$ cat src/rtl/alu_control_seq.sv
// Registered ALU control decoder with a counter-driven IDLE/BUSY sequencer that
// stalls issue for the duration of multi-cycle multiply/divide operations.
module alu_control_seq #(
   parameter int ALUOP_W    = 4,
   parameter int FUNC_W     = 6,
   parameter int CTL_W      = 4,
   parameter int MUL_CYCLES = 4,
   parameter int DIV_CYCLES = 32,
   parameter int CNT_W      = 6
) (
   input  logic               clk,
   input  logic               rst_n,
   input  logic               in_valid,
   output logic               in_ready,
   input  logic [ALUOP_W-1:0] alu_op,
   input  logic [FUNC_W-1:0]  func,
   input  logic               flush,
   output logic [CTL_W-1:0]   ctl,
   output logic               ctl_valid,
   output logic               ctl_multi,
   output logic               illegal,
   output logic               busy,
   output logic               done
);

   typedef enum logic {
      IDLE = 1'b0,
      BUSY = 1'b1
   } state_t;

   localparam logic [CTL_W-1:0] NOP      = '1;
   localparam logic [CNT_W-1:0] MUL_LOAD = CNT_W'(MUL_CYCLES - 1);
   localparam logic [CNT_W-1:0] DIV_LOAD = CNT_W'(DIV_CYCLES - 1);

   state_t             state_reg, state_next;
   logic [CNT_W-1:0]   cnt_reg, cnt_next;
   logic [CTL_W-1:0]   ctl_reg, ctl_next;
   logic               ctl_valid_reg, ctl_valid_next;
   logic               ctl_multi_reg, ctl_multi_next;
   logic               illegal_reg, illegal_next;

   logic [CTL_W-1:0]   dec_code;
   logic               dec_illegal;
   logic               dec_multi;
   logic [CNT_W-1:0]   dec_load;
   logic               accept;

   // Instruction decode; jr is a legal NOP, unknown encodings are flagged NOPs.
   always_comb begin
      dec_code    = NOP;
      dec_illegal = 1'b0;
      dec_multi   = 1'b0;
      dec_load    = '0;
      case (alu_op)
         ALUOP_W'(0): dec_code = CTL_W'(4'd2);
         ALUOP_W'(1): dec_code = CTL_W'(4'd6);
         ALUOP_W'(3): dec_code = CTL_W'(4'd2);
         ALUOP_W'(4): dec_code = CTL_W'(4'd7);
         ALUOP_W'(5): dec_code = CTL_W'(4'd0);
         ALUOP_W'(6): dec_code = CTL_W'(4'd1);
         ALUOP_W'(7): dec_code = CTL_W'(4'd11);
         ALUOP_W'(2): begin
            case (func)
               FUNC_W'(0):  dec_code = CTL_W'(4'd13);
               FUNC_W'(2):  dec_code = CTL_W'(4'd14);
               FUNC_W'(8):  dec_code = NOP;
               FUNC_W'(32): dec_code = CTL_W'(4'd2);
               FUNC_W'(34): dec_code = CTL_W'(4'd6);
               FUNC_W'(36): dec_code = CTL_W'(4'd0);
               FUNC_W'(37): dec_code = CTL_W'(4'd1);
               FUNC_W'(39): dec_code = CTL_W'(4'd12);
               FUNC_W'(42): dec_code = CTL_W'(4'd7);
               FUNC_W'(24): begin
                  dec_code  = CTL_W'(4'd3);
                  dec_multi = 1'b1;
                  dec_load  = MUL_LOAD;
               end
               FUNC_W'(25): begin
                  dec_code  = CTL_W'(4'd4);
                  dec_multi = 1'b1;
                  dec_load  = MUL_LOAD;
               end
               FUNC_W'(26): begin
                  dec_code  = CTL_W'(4'd5);
                  dec_multi = 1'b1;
                  dec_load  = DIV_LOAD;
               end
               FUNC_W'(27): begin
                  dec_code  = CTL_W'(4'd9);
                  dec_multi = 1'b1;
                  dec_load  = DIV_LOAD;
               end
               default: dec_illegal = 1'b1;
            endcase
         end
         default: dec_illegal = 1'b1;
      endcase
   end

   assign accept = in_valid && (state_reg == IDLE) && !flush;

   always_comb begin
      state_next     = state_reg;
      cnt_next       = cnt_reg;
      ctl_next       = ctl_reg;
      ctl_valid_next = ctl_valid_reg;
      ctl_multi_next = ctl_multi_reg;
      illegal_next   = illegal_reg;
      if (flush) begin
         // Abort: the code itself is kept, only its qualifiers are dropped.
         state_next     = IDLE;
         cnt_next       = '0;
         ctl_valid_next = 1'b0;
         ctl_multi_next = 1'b0;
         illegal_next   = 1'b0;
      end else begin
         case (state_reg)
            IDLE: begin
               if (accept) begin
                  ctl_next       = dec_code;
                  illegal_next   = dec_illegal;
                  ctl_valid_next = 1'b1;
                  ctl_multi_next = dec_multi;
                  if (dec_multi) begin
                     state_next = BUSY;
                     cnt_next   = dec_load;
                  end
               end else begin
                  ctl_valid_next = 1'b0;
                  ctl_multi_next = 1'b0;
               end
            end
            BUSY: begin
               if (cnt_reg == '0) begin
                  state_next     = IDLE;
                  ctl_valid_next = 1'b0;
                  ctl_multi_next = 1'b0;
               end else begin
                  cnt_next = cnt_reg - CNT_W'(1);
               end
            end
            default: state_next = IDLE;
         endcase
      end
   end

   always_ff @(posedge clk or negedge rst_n) begin
      if (!rst_n) begin
         state_reg     <= IDLE;
         cnt_reg       <= '0;
         ctl_reg       <= NOP;
         ctl_valid_reg <= 1'b0;
         ctl_multi_reg <= 1'b0;
         illegal_reg   <= 1'b0;
      end else begin
         state_reg     <= state_next;
         cnt_reg       <= cnt_next;
         ctl_reg       <= ctl_next;
         ctl_valid_reg <= ctl_valid_next;
         ctl_multi_reg <= ctl_multi_next;
         illegal_reg   <= illegal_next;
      end
   end

   assign in_ready  = (state_reg == IDLE);
   assign busy      = (state_reg == BUSY);
   assign done      = (state_reg == BUSY) && (cnt_reg == '0);
   assign ctl       = ctl_reg;
   assign ctl_valid = ctl_valid_reg;
   assign ctl_multi = ctl_multi_reg;
   assign illegal   = illegal_reg;

endmodule

$ cat config.mk
export PLATFORM = ihp-sg13g2
export DESIGN_NAME = alu_control_seq
export DESIGN_NICKNAME = d
export VERILOG_FILES = /design/src/rtl/alu_control_seq.sv
export SDC_FILE = /design/constraint.sdc
export NUM_CORES = 1
export LEC_CHECK = 0
export ABC_CLOCK_PERIOD_IN_PS = 1200
export BUFFER_PORTS_ARGS = -buffer_cell sg13g2_buf_2
export CORE_UTILIZATION = 31
export CTS_BUF_LIST = sg13g2_buf_8
export DETAILED_ROUTE_END_ITERATION = 12
export PLACE_DENSITY = 0.62
export RECOVER_POWER = 100
export SLEW_MARGIN = 20
export SYNTH_ARGS = -nofsm -noshare
export SYNTH_HDL_FRONTEND = slang
export SYNTH_SLANG_ARGS = --single-unit
$ cat constraint.sdc
create_clock -name clk -period 1.2 [get_ports clk]
set_input_delay 0.06 -clock clk [delete_from_list [all_inputs] [get_ports clk]]
set_output_delay 0.06 -clock clk [all_outputs]
set_load 0.02 [all_outputs]
==> Word-level counts from Yosys, hierarchy flattened <==
Cells that the tools add are included.
{ "classes": {"reduce_logical": 17, "addsub": 1, "muxes": 28, "bitwise_logic": 2, "eq_ne": 24} }
{ "ops": {"columns": ["cell", "n"], "rows": [
  ["4-bit one-hot mux with 12 select lines", 1],
  ["6-bit == test, second input constant", 6],
  ["4-bit one-hot mux with 7 select lines", 1],
  ["6-bit by 5-bit == test with 1-bit output, second input constant", 4],
  ["6-bit 2-to-1 mux", 4],
  ["4-bit by 3-bit == test with 1-bit output, second input constant", 4],
  ["1-bit 2-to-1 mux", 15],
  ["13-bit OR reduction", 1],
  ["6-bit logical NOT", 2],
  ["6-bit one-hot mux with 2 select lines", 1],
  ["5-bit one-hot mux with 2 select lines", 1],
  ["4-bit by 2-bit == test with 1-bit output, second input constant", 2],
  ["1-bit one-hot mux with 2 select lines", 4],
  ["7-bit OR reduction", 1],
  ["6-bit by 2-bit == test with 1-bit output, second input constant", 1],
  ["6-bit by 4-bit == test with 1-bit output, second input constant", 1],
  ["3-bit by 1-bit inequality test with 1-bit output, second input constant", 2],
  ["3-bit AND reduction", 2],
  ["2-bit OR reduction", 3],
  ["6-bit by 1-bit subtractor with 6-bit output, second input constant", 1],
  ["5-bit 2-to-1 mux", 1],
  ["4-bit by 1-bit == test with 1-bit output, second input constant", 1],
  ["4-bit logical NOT", 1],
  ["4-bit OR reduction", 1],
  ["other kinds (8)", 11]
]} }
{ "word_totals": {"ff_bits": 14, "word_cells": 78, "output_inout_bits": 10, "in_bits": 14} }

==> Depth between registers and ports, before layout <==
Gate-level depths: netlist (run 1).
{ "depth": {"ltp_word": 8, "ltp_mapped": 6, "mapped_depth_nobuf": 5} }

==> Worst setup path before layout (run 1) <==
OpenSTA, ideal clock, no wires.
{ "synth_path": {"kind": "register to register", "from": "reg state_reg, in the netlist busy", "to": "reg cnt_reg[3]", "slack_ns": 0.209, "arrival_time_ns": 0.863, "path_buffers": 0, "required_ns": 1.072, "path_stages_with_launch": 6, "period_less_slack_ns": 0.991, "setup_time_ns": 0.128, "path_cell_list": "dfrbpq_1 -> inv_1 -> a21oi_1 -> a21oi_1 -> or2_1 -> a22oi_1"} }
{ "synth_between": {"elab_chain_len": 5, "elab_cells_between_ends": 9, "cone_classes": "3 x eq/ne; 2 x mux; 1 x bitwise; 3 x reduce/logical"} }
{ "synth_rtl": {"columns": ["element", "line_no", "text"], "rows": [
  ["start: declaration", "35", "state_t state_reg, state_next;"],
  ["start signal: assignment", "156", "state_reg <= state_next;"],
  ["1-bit NOT (no line) (*)", null, null],
  ["named net in_ready", "14", "output logic in_ready,"],
  ["1-bit logical AND (2 in a row)", "100", "assign accept = in_valid && (state_reg == IDLE) && !flush;"],
  ["3-bit by 1-bit inequality test with 1-bit output (no line)", null, null],
  ["3-bit AND reduction (no line)", null, null],
  ["end signal: assignment", "157", "cnt_reg <= cnt_next;"],
  ["end: declaration", "36", "logic [CNT_W-1:0] cnt_reg, cnt_next;"]
]} }
The timed path passes the listed nets; every way through them passes the cells marked *.
A chain may end at the register's enable or synchronous reset.

==> Worst setup path in the final report (run 1) <==
{ "layout_path": {"from": "reg cnt_reg[0]", "to": "reg cnt_reg[3]"} }
{ "layout_between": {"elab_chain_len": 4, "elab_cells_between_ends": 7, "cone_classes": "1 x add/sub; 1 x eq/ne; 3 x mux; 2 x reduce/logical"} }
{ "layout_rtl": {"columns": ["element", "line_no", "text"], "rows": [
  ["6-bit by 1-bit subtractor with 6-bit output", "139", "cnt_next = cnt_reg - CNT_W'(1);"],
  ["6-bit 2-to-1 mux", "134", "if (cnt_reg == '0) begin"],
  ["6-bit one-hot mux with 2 select lines", "117", "case (state_reg)"],
  ["6-bit 2-to-1 mux", "109", "if (flush) begin"]
]} }
Parallel ways exist; a longest one is shown, timed or not. The select of a mux whose other input is x is not followed.

==> results of run 1 <==
==> metal layers <==
metal / global-route usage, % / vias up
Metal5: 0 / -
Metal1: - / 514
Metal4: 0.238 / 0
Metal3: 6.28 / 34
Metal2: 11.5 / 439
==> final timing paths <==
path | end | slack (ns) | depth (start not counted)
max | cnt_reg[3] | 0.15 | 5
min reg2reg | ctl[0] | 0.28 | 2
min in group asynchronous | cnt_reg[2] | 0.25 | 1
min | cnt_reg[2] | 0.1 | 2
max reg2reg | cnt_reg[3] | 0.15 | 5
max in group asynchronous | cnt_reg[5] | 0.65 | 2
==> synthesized netlist by cell type, types with 2 or more instances <==
cell type | count | area share [%]
or2_1 | 4 | 2.1
nand3b_1 | 3 | 2.2
nor3_1 | 9 | 4.7
nand2_1 | 11 | 4.6
and3_1 | 2 | 1.5
a21oi_1 | 12 | 6.2
nand2b_1 | 7 | 3.6
nor2b_1 | 5 | 2.6
nor2_1 | 11 | 4.6
mux2_1 | 3 | 3.1
nand3_1 | 6 | 3.1
dfrbpq_1 | 14 | 39
a22oi_1 | 4 | 2.5
a221oi_1 | 2 | 1.7
nor4_1 | 5 | 3.1
o21ai_1 | 7 | 3.6
inv_1 | 12 | 3.7
==> cells by family (layout without fill, tap and decap cells) <==
group,count (synthesis),count (layout)
AND/OR/NAND/NOR,69,69
AO/OA/AOI/OAI,25,25
multiplexers,3,3
buffers and inverters,15,45
XOR/XNOR,1,1
flip-flops,14,14
==> critical path, delay by kind of cell (launching register included) <==
kind / cells / cell delay (ns)
simple gates: 2 / 0.37
flops: 1 / 0.20
compound gates: 3 / 0.36
==> power by group through the flow <==
stage	registers [mW]	clock network, mW	logic (mW)
finish	0.660	0.293	0.123
global route	0.661	0.324	0.139
CTS	0.660	0.301	0.130
detailed placement	0.666	0	0.130
global placement	0.666	0	0.128
floorplan	0.666	0	0.0707
==> stage by stage <==
stage	total power, mW	setup WS (ns)
floorplan	0.737	0.209
global placement	0.793	0.237
detailed placement	0.795	0.190
CTS	1.09	0.244
global route	1.12	0.0780
finish	1.08	0.149
==> cell type report <==
cell class,instances,share of cell area [%]
flip-flops and latches,14,34.1
repair buffers,30,11.9
multi-input cells,98,47.2
inverters,12,3.25
clock buffers,3,3.52
==> cells in the final DEF, fill, tap and decap left out, types with 5 or more instances in the layout <==
cell | Yosys | routed
nand2_1 | 11 | 11
nand2b_1 | 7 | 7
dfrbpq_1 | 14 | 14
buf_1 | 0 | 18
o21ai_1 | 7 | 7
nor2_1 | 11 | 11
a21oi_1 | 12 | 12
nand3_1 | 6 | 6
inv_1 | 12 | 12
nor4_1 | 5 | 5
nor3_1 | 9 | 10
buf_2 | 1 | 12
nor2b_1 | 5 | 6
==> run_results.csv, run 1 <==
group,metric,value,unit
status,status,"completed",
grt,globalRouteOverflowTotal,0,
cts,numCtsBuffers,3,
synth,yosysWarnings,1,
worst_setup_path,critical_path.endpoint_type,"flip-flop",
drt,postRouteWirelength,3630,microns
drt,antenna_left,0,
worst_setup_path,crit_fanout,4,
grt,antenna_found_initial,0,
timing,whs,0.0972,ns
cts,clkSinkCount,14,
worst_setup_path,path_cells,"nor3_1, a21oi_1, a21oi_1, or2_1, a22oi_1",
timing,drv_fanout,0,
cts,cts.path.max_buffers,2,
grt,grt_max_degree,9,
die,rows,19,
die,tap_cells,0,
finish,layout.nets,173,
timing,setup_viol,0,
grt,grt.total_usage,4.32,%
cts,cts_setup_buffers,0,
synth,synth_nets,141,
worst_setup_path,slowest_stage,"nor3_1",
timing,clock_skew,0.00153,ns
synth,synthFlopType,"dfrbpq_1",
pwr,max-vdd-ir-drop,1690,uV
grt,grt_pass1_wl,5930,microns
placed_design,numPortBuffers,23,
synth,ys_seq_area_share,39.2,%
finish,finalNonFillerCells,157,
drt,routed_via_density,6.29,
synth,yosys.area_share.simple,37.0,%
die,start_util,32.6,%
grt,grt_pass1_vias,967,
cts,cts_hold_buf,0,
placed_design,hpwl,2920,microns
placed_design,dp.cells,154,
finish,final_area,2010,sq um
drt,wl_per_cell,23.1,microns
pwr,p_int,0.887,mW
worst_setup_path,slowest_delay,0.24,ns
hold_path,min_path_type,"input pin to flip-flop",
pwr,swShare,17.5,%
timing,drv_slew,0,
pwr,power_density,535,nW/um^2
synth,syn_area_per_cell,13.8,sq um
die,core_region_area,5380,sq um
finish,final.fill_count,382,
pwr,combPwrFrac,11.5,%
pwr,seq_power_share,61.3,%
synth,muxShareOfSynthArea,3.11,%
worst_setup_path,path_class,"flip-flop to flip-flop",
timing,post-route-period-util,87.6,%
timing,fmax,951,MHz
die,die-area,12100,sq um
synth,synth_seq_cells,14,
drt,route.top_layer_used,"Metal4",
synth,synth_comb_area_leader,"simple AND/OR/NAND/NOR gates",
drt,vias,987,
timing,setup_tns,0,ns
pwr,clock_power_share,27.2,%
synth,synth_xor_area_share,0.829,%
worst_setup_path,start_kind,"flip-flop",
placed_design,placed_area,1970,sq um
cts,ctsResizeCount,0,
cts,clockRootBuffer,"buf_8",
placed_design,gp_congestion,0.482,
drt,first_pass_iters,4,
pwr,power.switching,0.188,mW
worst_setup_path,crit_path_frequent_cell,"a21oi_1",
die,dieHeight,110,microns
drt,wl_metal3,1510,microns
cts,clk_pin_slew_worst_paths,0.03,ns
timing,fin_crit,1.05,ns
die,ios,24,
timing,slew_headroom,90.1,%
synth,syn_area,1750,sq um
worst_setup_path,worst-endpoint-arrival,1.06,ns
timing,hold_violations,0,
timing,rsz0062_at_grt,"false",
synth,synth.distinct_cells,27,
drt,dr_wl_metal4,157,microns
finish,area_growth,14.9,%
synth,postSynthCellCount,127,
cts,cts_tree,"built",
drt,drt-metal2-wl,1970,microns
worst_setup_path,worstReg2RegStart,"cnt_reg[0]",
finish,antennaDiodeCount,0,
finish,largest_register_ffs,6,
drt,drc,0,
timing,tightest_slew,0.249,ns
cts,h-tree-depth,1,
worst_setup_path,crit_required,1.21,ns
synth,synth-compound-area-share,14.0,%
die,die_w,110,microns
cts,insertion_delay,0.13,ns
finish,multiInputGateArea,951,sq um
hold_path,holdCritStartpoint,"flush",
finish,register_area,686,sq um
finish,drive_above_1_share,10.8,%
job,cap_violations,0,
worst_setup_path,crit_start,"cnt_reg[0]",
finish,utilization,37.4,%
pwr,p_leak,211,nW
drt,first_iter_violations,77,
Power figures use the tool's default switching activity.
==> inputs of run 2 (changes only) <==
--- a/config.mk
+++ b/config.mk
@@ -5,7 +5,7 @@
 export SDC_FILE = /design/constraint.sdc
 export NUM_CORES = 1
 export LEC_CHECK = 0
-export ABC_CLOCK_PERIOD_IN_PS = 1200
+export ABC_CLOCK_PERIOD_IN_PS = 1300
 export BUFFER_PORTS_ARGS = -buffer_cell sg13g2_buf_2
 export CORE_UTILIZATION = 31
 export CTS_BUF_LIST = sg13g2_buf_8
==> constraint.sdc (replaced) <==
create_clock -name clk -period 1.3 [get_ports clk]
set_input_delay 0.065 -clock clk [delete_from_list [all_inputs] [get_ports clk]]
set_output_delay 0.065 -clock clk [all_outputs]
set_load 0.02 [all_outputs]
==> run_results.csv, run 2 (synthesis results as in run 1) <==
group,metric,value,unit
status,status,"completed",
drt,vias,962,
cts,clkSinkCount,14,
pwr,power_density,491,nW/um^2
finish,mostFrequentLayoutCells,"buf_1, dfrbpq_1, inv_1, a21oi_1, buf_2",
die,die-area,12100,sq um
finish,final_common_cell,"buf_1",
worst_setup_path,crit_fanout,8,
timing,clock_skew,0.000319,ns
hold_path,min_path_type,"input pin to flip-flop",
pwr,power.switching,0.169,mW
job,cap_violations,0,
timing,drv_slew,0,
grt,grt_pass1_wl,5960,microns
cts,cts_hold_buf,0,
grt,grt.total_usage,4.39,%
grt,grt_pass1_vias,1025,
pwr,max-vdd-ir-drop,2870,uV
timing,drv_fanout,0,
drt,wl_per_cell,22.9,microns
finish,final_area,2020,sq um
finish,antennaDiodeCount,0,
drt,first_pass_iters,4,
cts,cts_setup_buffers,0,
drt,postRouteWirelength,3570,microns
worst_setup_path,crit_required,1.31,ns
worst_setup_path,path_buf_inv,1,
die,rows,19,
cts,h-tree-depth,1,
timing,slew_headroom,91.2,%
pwr,p_int,0.820,mW
cts,clk_pin_slew_worst_paths,0.03,ns
finish,largest_register_ffs,6,
cts,cts_tree,"built",
worst_setup_path,critical_path.endpoint_type,"flip-flop",
grt,globalRouteOverflowTotal,0,
cts,clockRootBuffer,"buf_8",
placed_design,placed_area,1970,sq um
finish,finalNonFillerCells,156,
worst_setup_path,start_kind,"flip-flop",
cts,insertion_delay,0.13,ns
placed_design,hpwl,2900,microns
worst_setup_path,reg2reg_slack,0.25,ns
drt,drc,0,
drt,first_iter_violations,73,
timing,setup_tns,0,ns
pwr,combPwrFrac,11.5,%
timing,fin_crit,1.05,ns
die,tap_cells,0,
finish,multiInputGateArea,962,sq um
finish,drive_above_1_share,12.2,%
pwr,clock_power_share,26.9,%
finish,utilization,37.5,%
worst_setup_path,cpLargestDelayFamily,"simple AND/OR/NAND/NOR gates",
timing,fmax,951,MHz
pwr,seq_power_share,61.6,%
placed_design,gp_congestion,0.474,
worst_setup_path,slowest_stage,"dfrbpq_1",
timing,setup_viol,0,
timing,post-route-period-util,80.9,%
timing,setup_ws,0.249,ns
timing,rsz0062_at_grt,"false",
worst_setup_path,worst-endpoint-arrival,1.06,ns
worst_setup_path,slowest_delay,0.24,ns
die,core_region_area,5380,sq um
die,ios,24,
drt,routed_via_density,6.17,
pwr,p_leak,215,nW
placed_design,pre_cts_slack,0.222,ns
cts,numCtsBuffers,3,
grt,grt_max_degree,9,
timing,hold_violations,0,
worst_setup_path,path_cells,"nor2b_2, nand2b_2, buf_1, nor4_1, a21oi_1",
grt,antenna_found_initial,0,
die,start_util,32.6,%
timing,tightest_slew,0.221,ns
finish,layout.nets,172,
finish,area_growth,15.1,%
die,dieHeight,110,microns
finish,final.fill_count,368,
worst_setup_path,path_class,"flip-flop to flip-flop",
cts,cts.path.max_buffers,2,
die,die_w,110,microns
placed_design,dp.cells,153,
drt,antenna_left,0,
finish,register_area,686,sq um
cts,ctsResizeCount,0,
pwr,swShare,17.1,%
placed_design,numPortBuffers,23,
## run 2: worst paths after layout
check                           startpoint  cells after the start          to
worst min-delay path                 flush                      2  cnt_reg[2]
max in group asynchronous            rst_n                      2   ctl_multi
min in group asynchronous            rst_n                      1  cnt_reg[2]
worst max register to register        busy                      5      ctl[2]
worst min register to register  cnt_reg[5]                      2  cnt_reg[5]
worst max-delay path                  busy                      5      ctl[2]
## run 2: area by class of cell
| cell class | count | area share [%] |
|---|---|---|
| multi-input combinational | 98 | 47.7 |
| sequential | 14 | 34.0 |
| timing repair buffer | 29 | 11.5 |
| clock buffer | 3 | 3.51 |
| inverter | 12 | 3.24 |
## run 2: per-stage QoR
stage | hold WS, ns | power [mW]
finish | 0.106 | 0.989
global route | 0.109 | 1.04
CTS | 0.106 | 1.00
detailed placement | 0.246 | 0.734
global placement | 0.252 | 0.732
floorplan | 0.162 | 0.680
## run 2: layer usage
layer   up-vias  wire length, microns  share of wire [%]  global-route usage, %
Metal5        -                     0                  0                      0
Metal1      514                     -                  -                      -
Metal3       17                  1520                 43                   6.33
Metal2      431                  1960                 55                   11.8
Metal4        0                    92                2.6                  0.158
## run 2: power by group through the flow
stage	Clock, mW	Combinational (mW)	Sequential [mW]
2_1_floorplan	0	0.0653	0.615
6_report	0.267	0.114	0.609
5_1_grt	0.297	0.128	0.610
4_1_cts	0.274	0.119	0.609
3_3_place_gp	0	0.117	0.615
3_5_place_dp	0	0.120	0.614
==> inputs of run 3 (changes only) <==
--- a/config.mk
+++ b/config.mk
@@ -5,7 +5,7 @@
 export SDC_FILE = /design/constraint.sdc
 export NUM_CORES = 1
 export LEC_CHECK = 0
-export ABC_CLOCK_PERIOD_IN_PS = 1300
+export ABC_CLOCK_PERIOD_IN_PS = 1010
 export BUFFER_PORTS_ARGS = -buffer_cell sg13g2_buf_2
 export CORE_UTILIZATION = 31
 export CTS_BUF_LIST = sg13g2_buf_8
==> constraint.sdc (replaced) <==
create_clock -name clk -period 1.01 [get_ports clk]
set_input_delay 0.0505 -clock clk [delete_from_list [all_inputs] [get_ports clk]]
set_output_delay 0.0505 -clock clk [all_outputs]
set_load 0.02 [all_outputs]
==> run_results.csv, run 3 (synthesis results as in run 1) <==
group,metric,value,unit
status,status,"completed",
finish,largest_register_ffs,6,
drt,antenna_left,0,
cts,cts_hold_buf,0,
finish,layout.nets,176,
die,die-area,12100,sq um
cts,cts_tree,"built",
cts,cts.path.max_buffers,2,
placed_design,placed_area,2000,sq um
timing,setup_viol,0,
worst_setup_path,crit_required,1.01,ns
grt,grt.total_usage,4.50,%
timing,clock_skew,0.00112,ns
die,ios,24,
timing,setup_tns,0,ns
job,cap_violations,0,
pwr,finalPower,1.28,mW
timing,hold_violations,0,
drt,routed_via_density,6.17,
timing,fmax,1110,MHz
cts,numCtsBuffers,3,
finish,final_area,2060,sq um
timing,drv_fanout,0,
die,die_w,110,microns
timing,tightest_slew,0.246,ns
timing,drv_slew,0,
finish,area_growth,17.5,%
grt,globalRouteOverflowTotal,0,
placed_design,gp_congestion,0.495,
worst_setup_path,start_kind,"flip-flop",
timing,rsz0062_at_grt,"false",
drt,wl_per_cell,22.8,microns
worst_setup_path,reg2reg_slack,0.11,ns
die,tap_cells,0,
die,rows,19,
cts,clkSinkCount,14,
grt,grt_pass1_vias,1048,
timing,slew_headroom,90.2,%
die,dieHeight,110,microns
finish,antennaDiodeCount,0,
cts,insertion_delay,0.13,ns
worst_setup_path,crit_fanout,4,
timing,fin_crit,0.905,ns
drt,drc,0,
worst_setup_path,critical_path.endpoint_type,"flip-flop",
drt,first_iter_violations,109,
worst_setup_path,worst-endpoint-arrival,0.91,ns
cts,clk_pin_slew_worst_paths,0.03,ns
pwr,max-vdd-ir-drop,1200,uV
finish,mostFrequentLayoutCells,"buf_1, dfrbpq_1, inv_1, buf_2",
pwr,p_leak,211,nW
grt,grt_max_degree,9,
die,start_util,32.6,%
die,core_region_area,5380,sq um
cts,cts_setup_buffers,0,
drt,postRouteWirelength,3640,microns
cts,h-tree-depth,1,
grt,antenna_found_initial,0,
drt,first_pass_iters,4,
grt,grt_pass1_wl,6160,microns
pwr,power_density,622,nW/um^2
placed_design,numPortBuffers,23,
cts,clockRootBuffer,"buf_8",
finish,drive_above_1_share,13.1,%
drt,vias,987,
hold_path,min_path_type,"input pin to flip-flop",
finish,final.fill_count,369,
timing,post-route-period-util,89.6,%
worst_setup_path,path_class,"flip-flop to flip-flop",
finish,final_common_cell,"buf_1",
placed_design,hpwl,2990,microns
## run 3: cell count changes in the layout (fill, tap and decap cells not counted)
cell / delta
a21oi_1: -1
nor3_2: +1
buf_1: +4
nor3_1: -1
a21oi_2: +1
## run 3: metal layers
metal / vias to the layer above / wire [microns] / track usage (%)
Metal1: 523 / - / -
Metal2: 440 / 1940 / 12.2
Metal3: 24 / 1540 / 6.36
Metal4: 0 / 158 / 0.277
Metal5: - / 0 / 0
## run 3: layout make-up
| type | instances | area [sq um] | share of cell area (%) |
|---|---|---|---|
| inverters | 12 | 65.3 | 3.17 |
| repair buffers | 33 | 261 | 12.7 |
| flip-flops and latches | 14 | 686 | 33.3 |
| multi-input cells | 98 | 974 | 47.4 |
| clock buffers | 3 | 70.8 | 3.44 |
## run 3: final timing paths
| kind | startpoint | to | cells after the start |
|---|---|---|---|
| max in group asynchronous | rst_n | cnt_reg[4] | 2 |
| worst max-delay path | cnt_reg[0] | cnt_reg[4] | 5 |
| worst min register to register | ctl[1] | ctl[1] | 2 |
| worst min-delay path | flush | cnt_reg[0] | 2 |
| min in group asynchronous | rst_n | busy | 1 |
| worst max register to register | cnt_reg[0] | cnt_reg[4] | 5 |
## run 3: power by group
group / switching, mW / internal, mW / total (mW)
combinational: 0.0891 / 0.0600 / 0.149
clock: 0.128 / 0.219 / 0.347
sequential: 0.00722 / 0.777 / 0.784
total: 0.224 / 1.06 / 1.28
## run 3: repair_timing
item                                    CTS  global route
endpoints found under the setup margin    0             2
endpoints found under the hold margin     0             0
gates resized for setup                   0             2
## run 3: through the flow
step	hold WS, ns	setup WS, ns	utilization, %	instances
4_1_cts	0.0956	0.0928	38.4	160
3_3_place_gp	0.234	0.0834	37.1	157
5_1_grt	0.102	0.0134	38.3	160
6_report	0.0947	0.105	38.3	160
2_1_floorplan	0.148	0.0185	-	127
3_5_place_dp	0.236	0.0569	37.1	157
## run 3: critical path, cell delays in order, from the launching register on
cell	delay [ns]
dfrbpq_1	0.21
nor3_2	0.16
nand2_1	0.13
nor3_1	0.14
nor2_1	0.06
a22oi_1	0.08
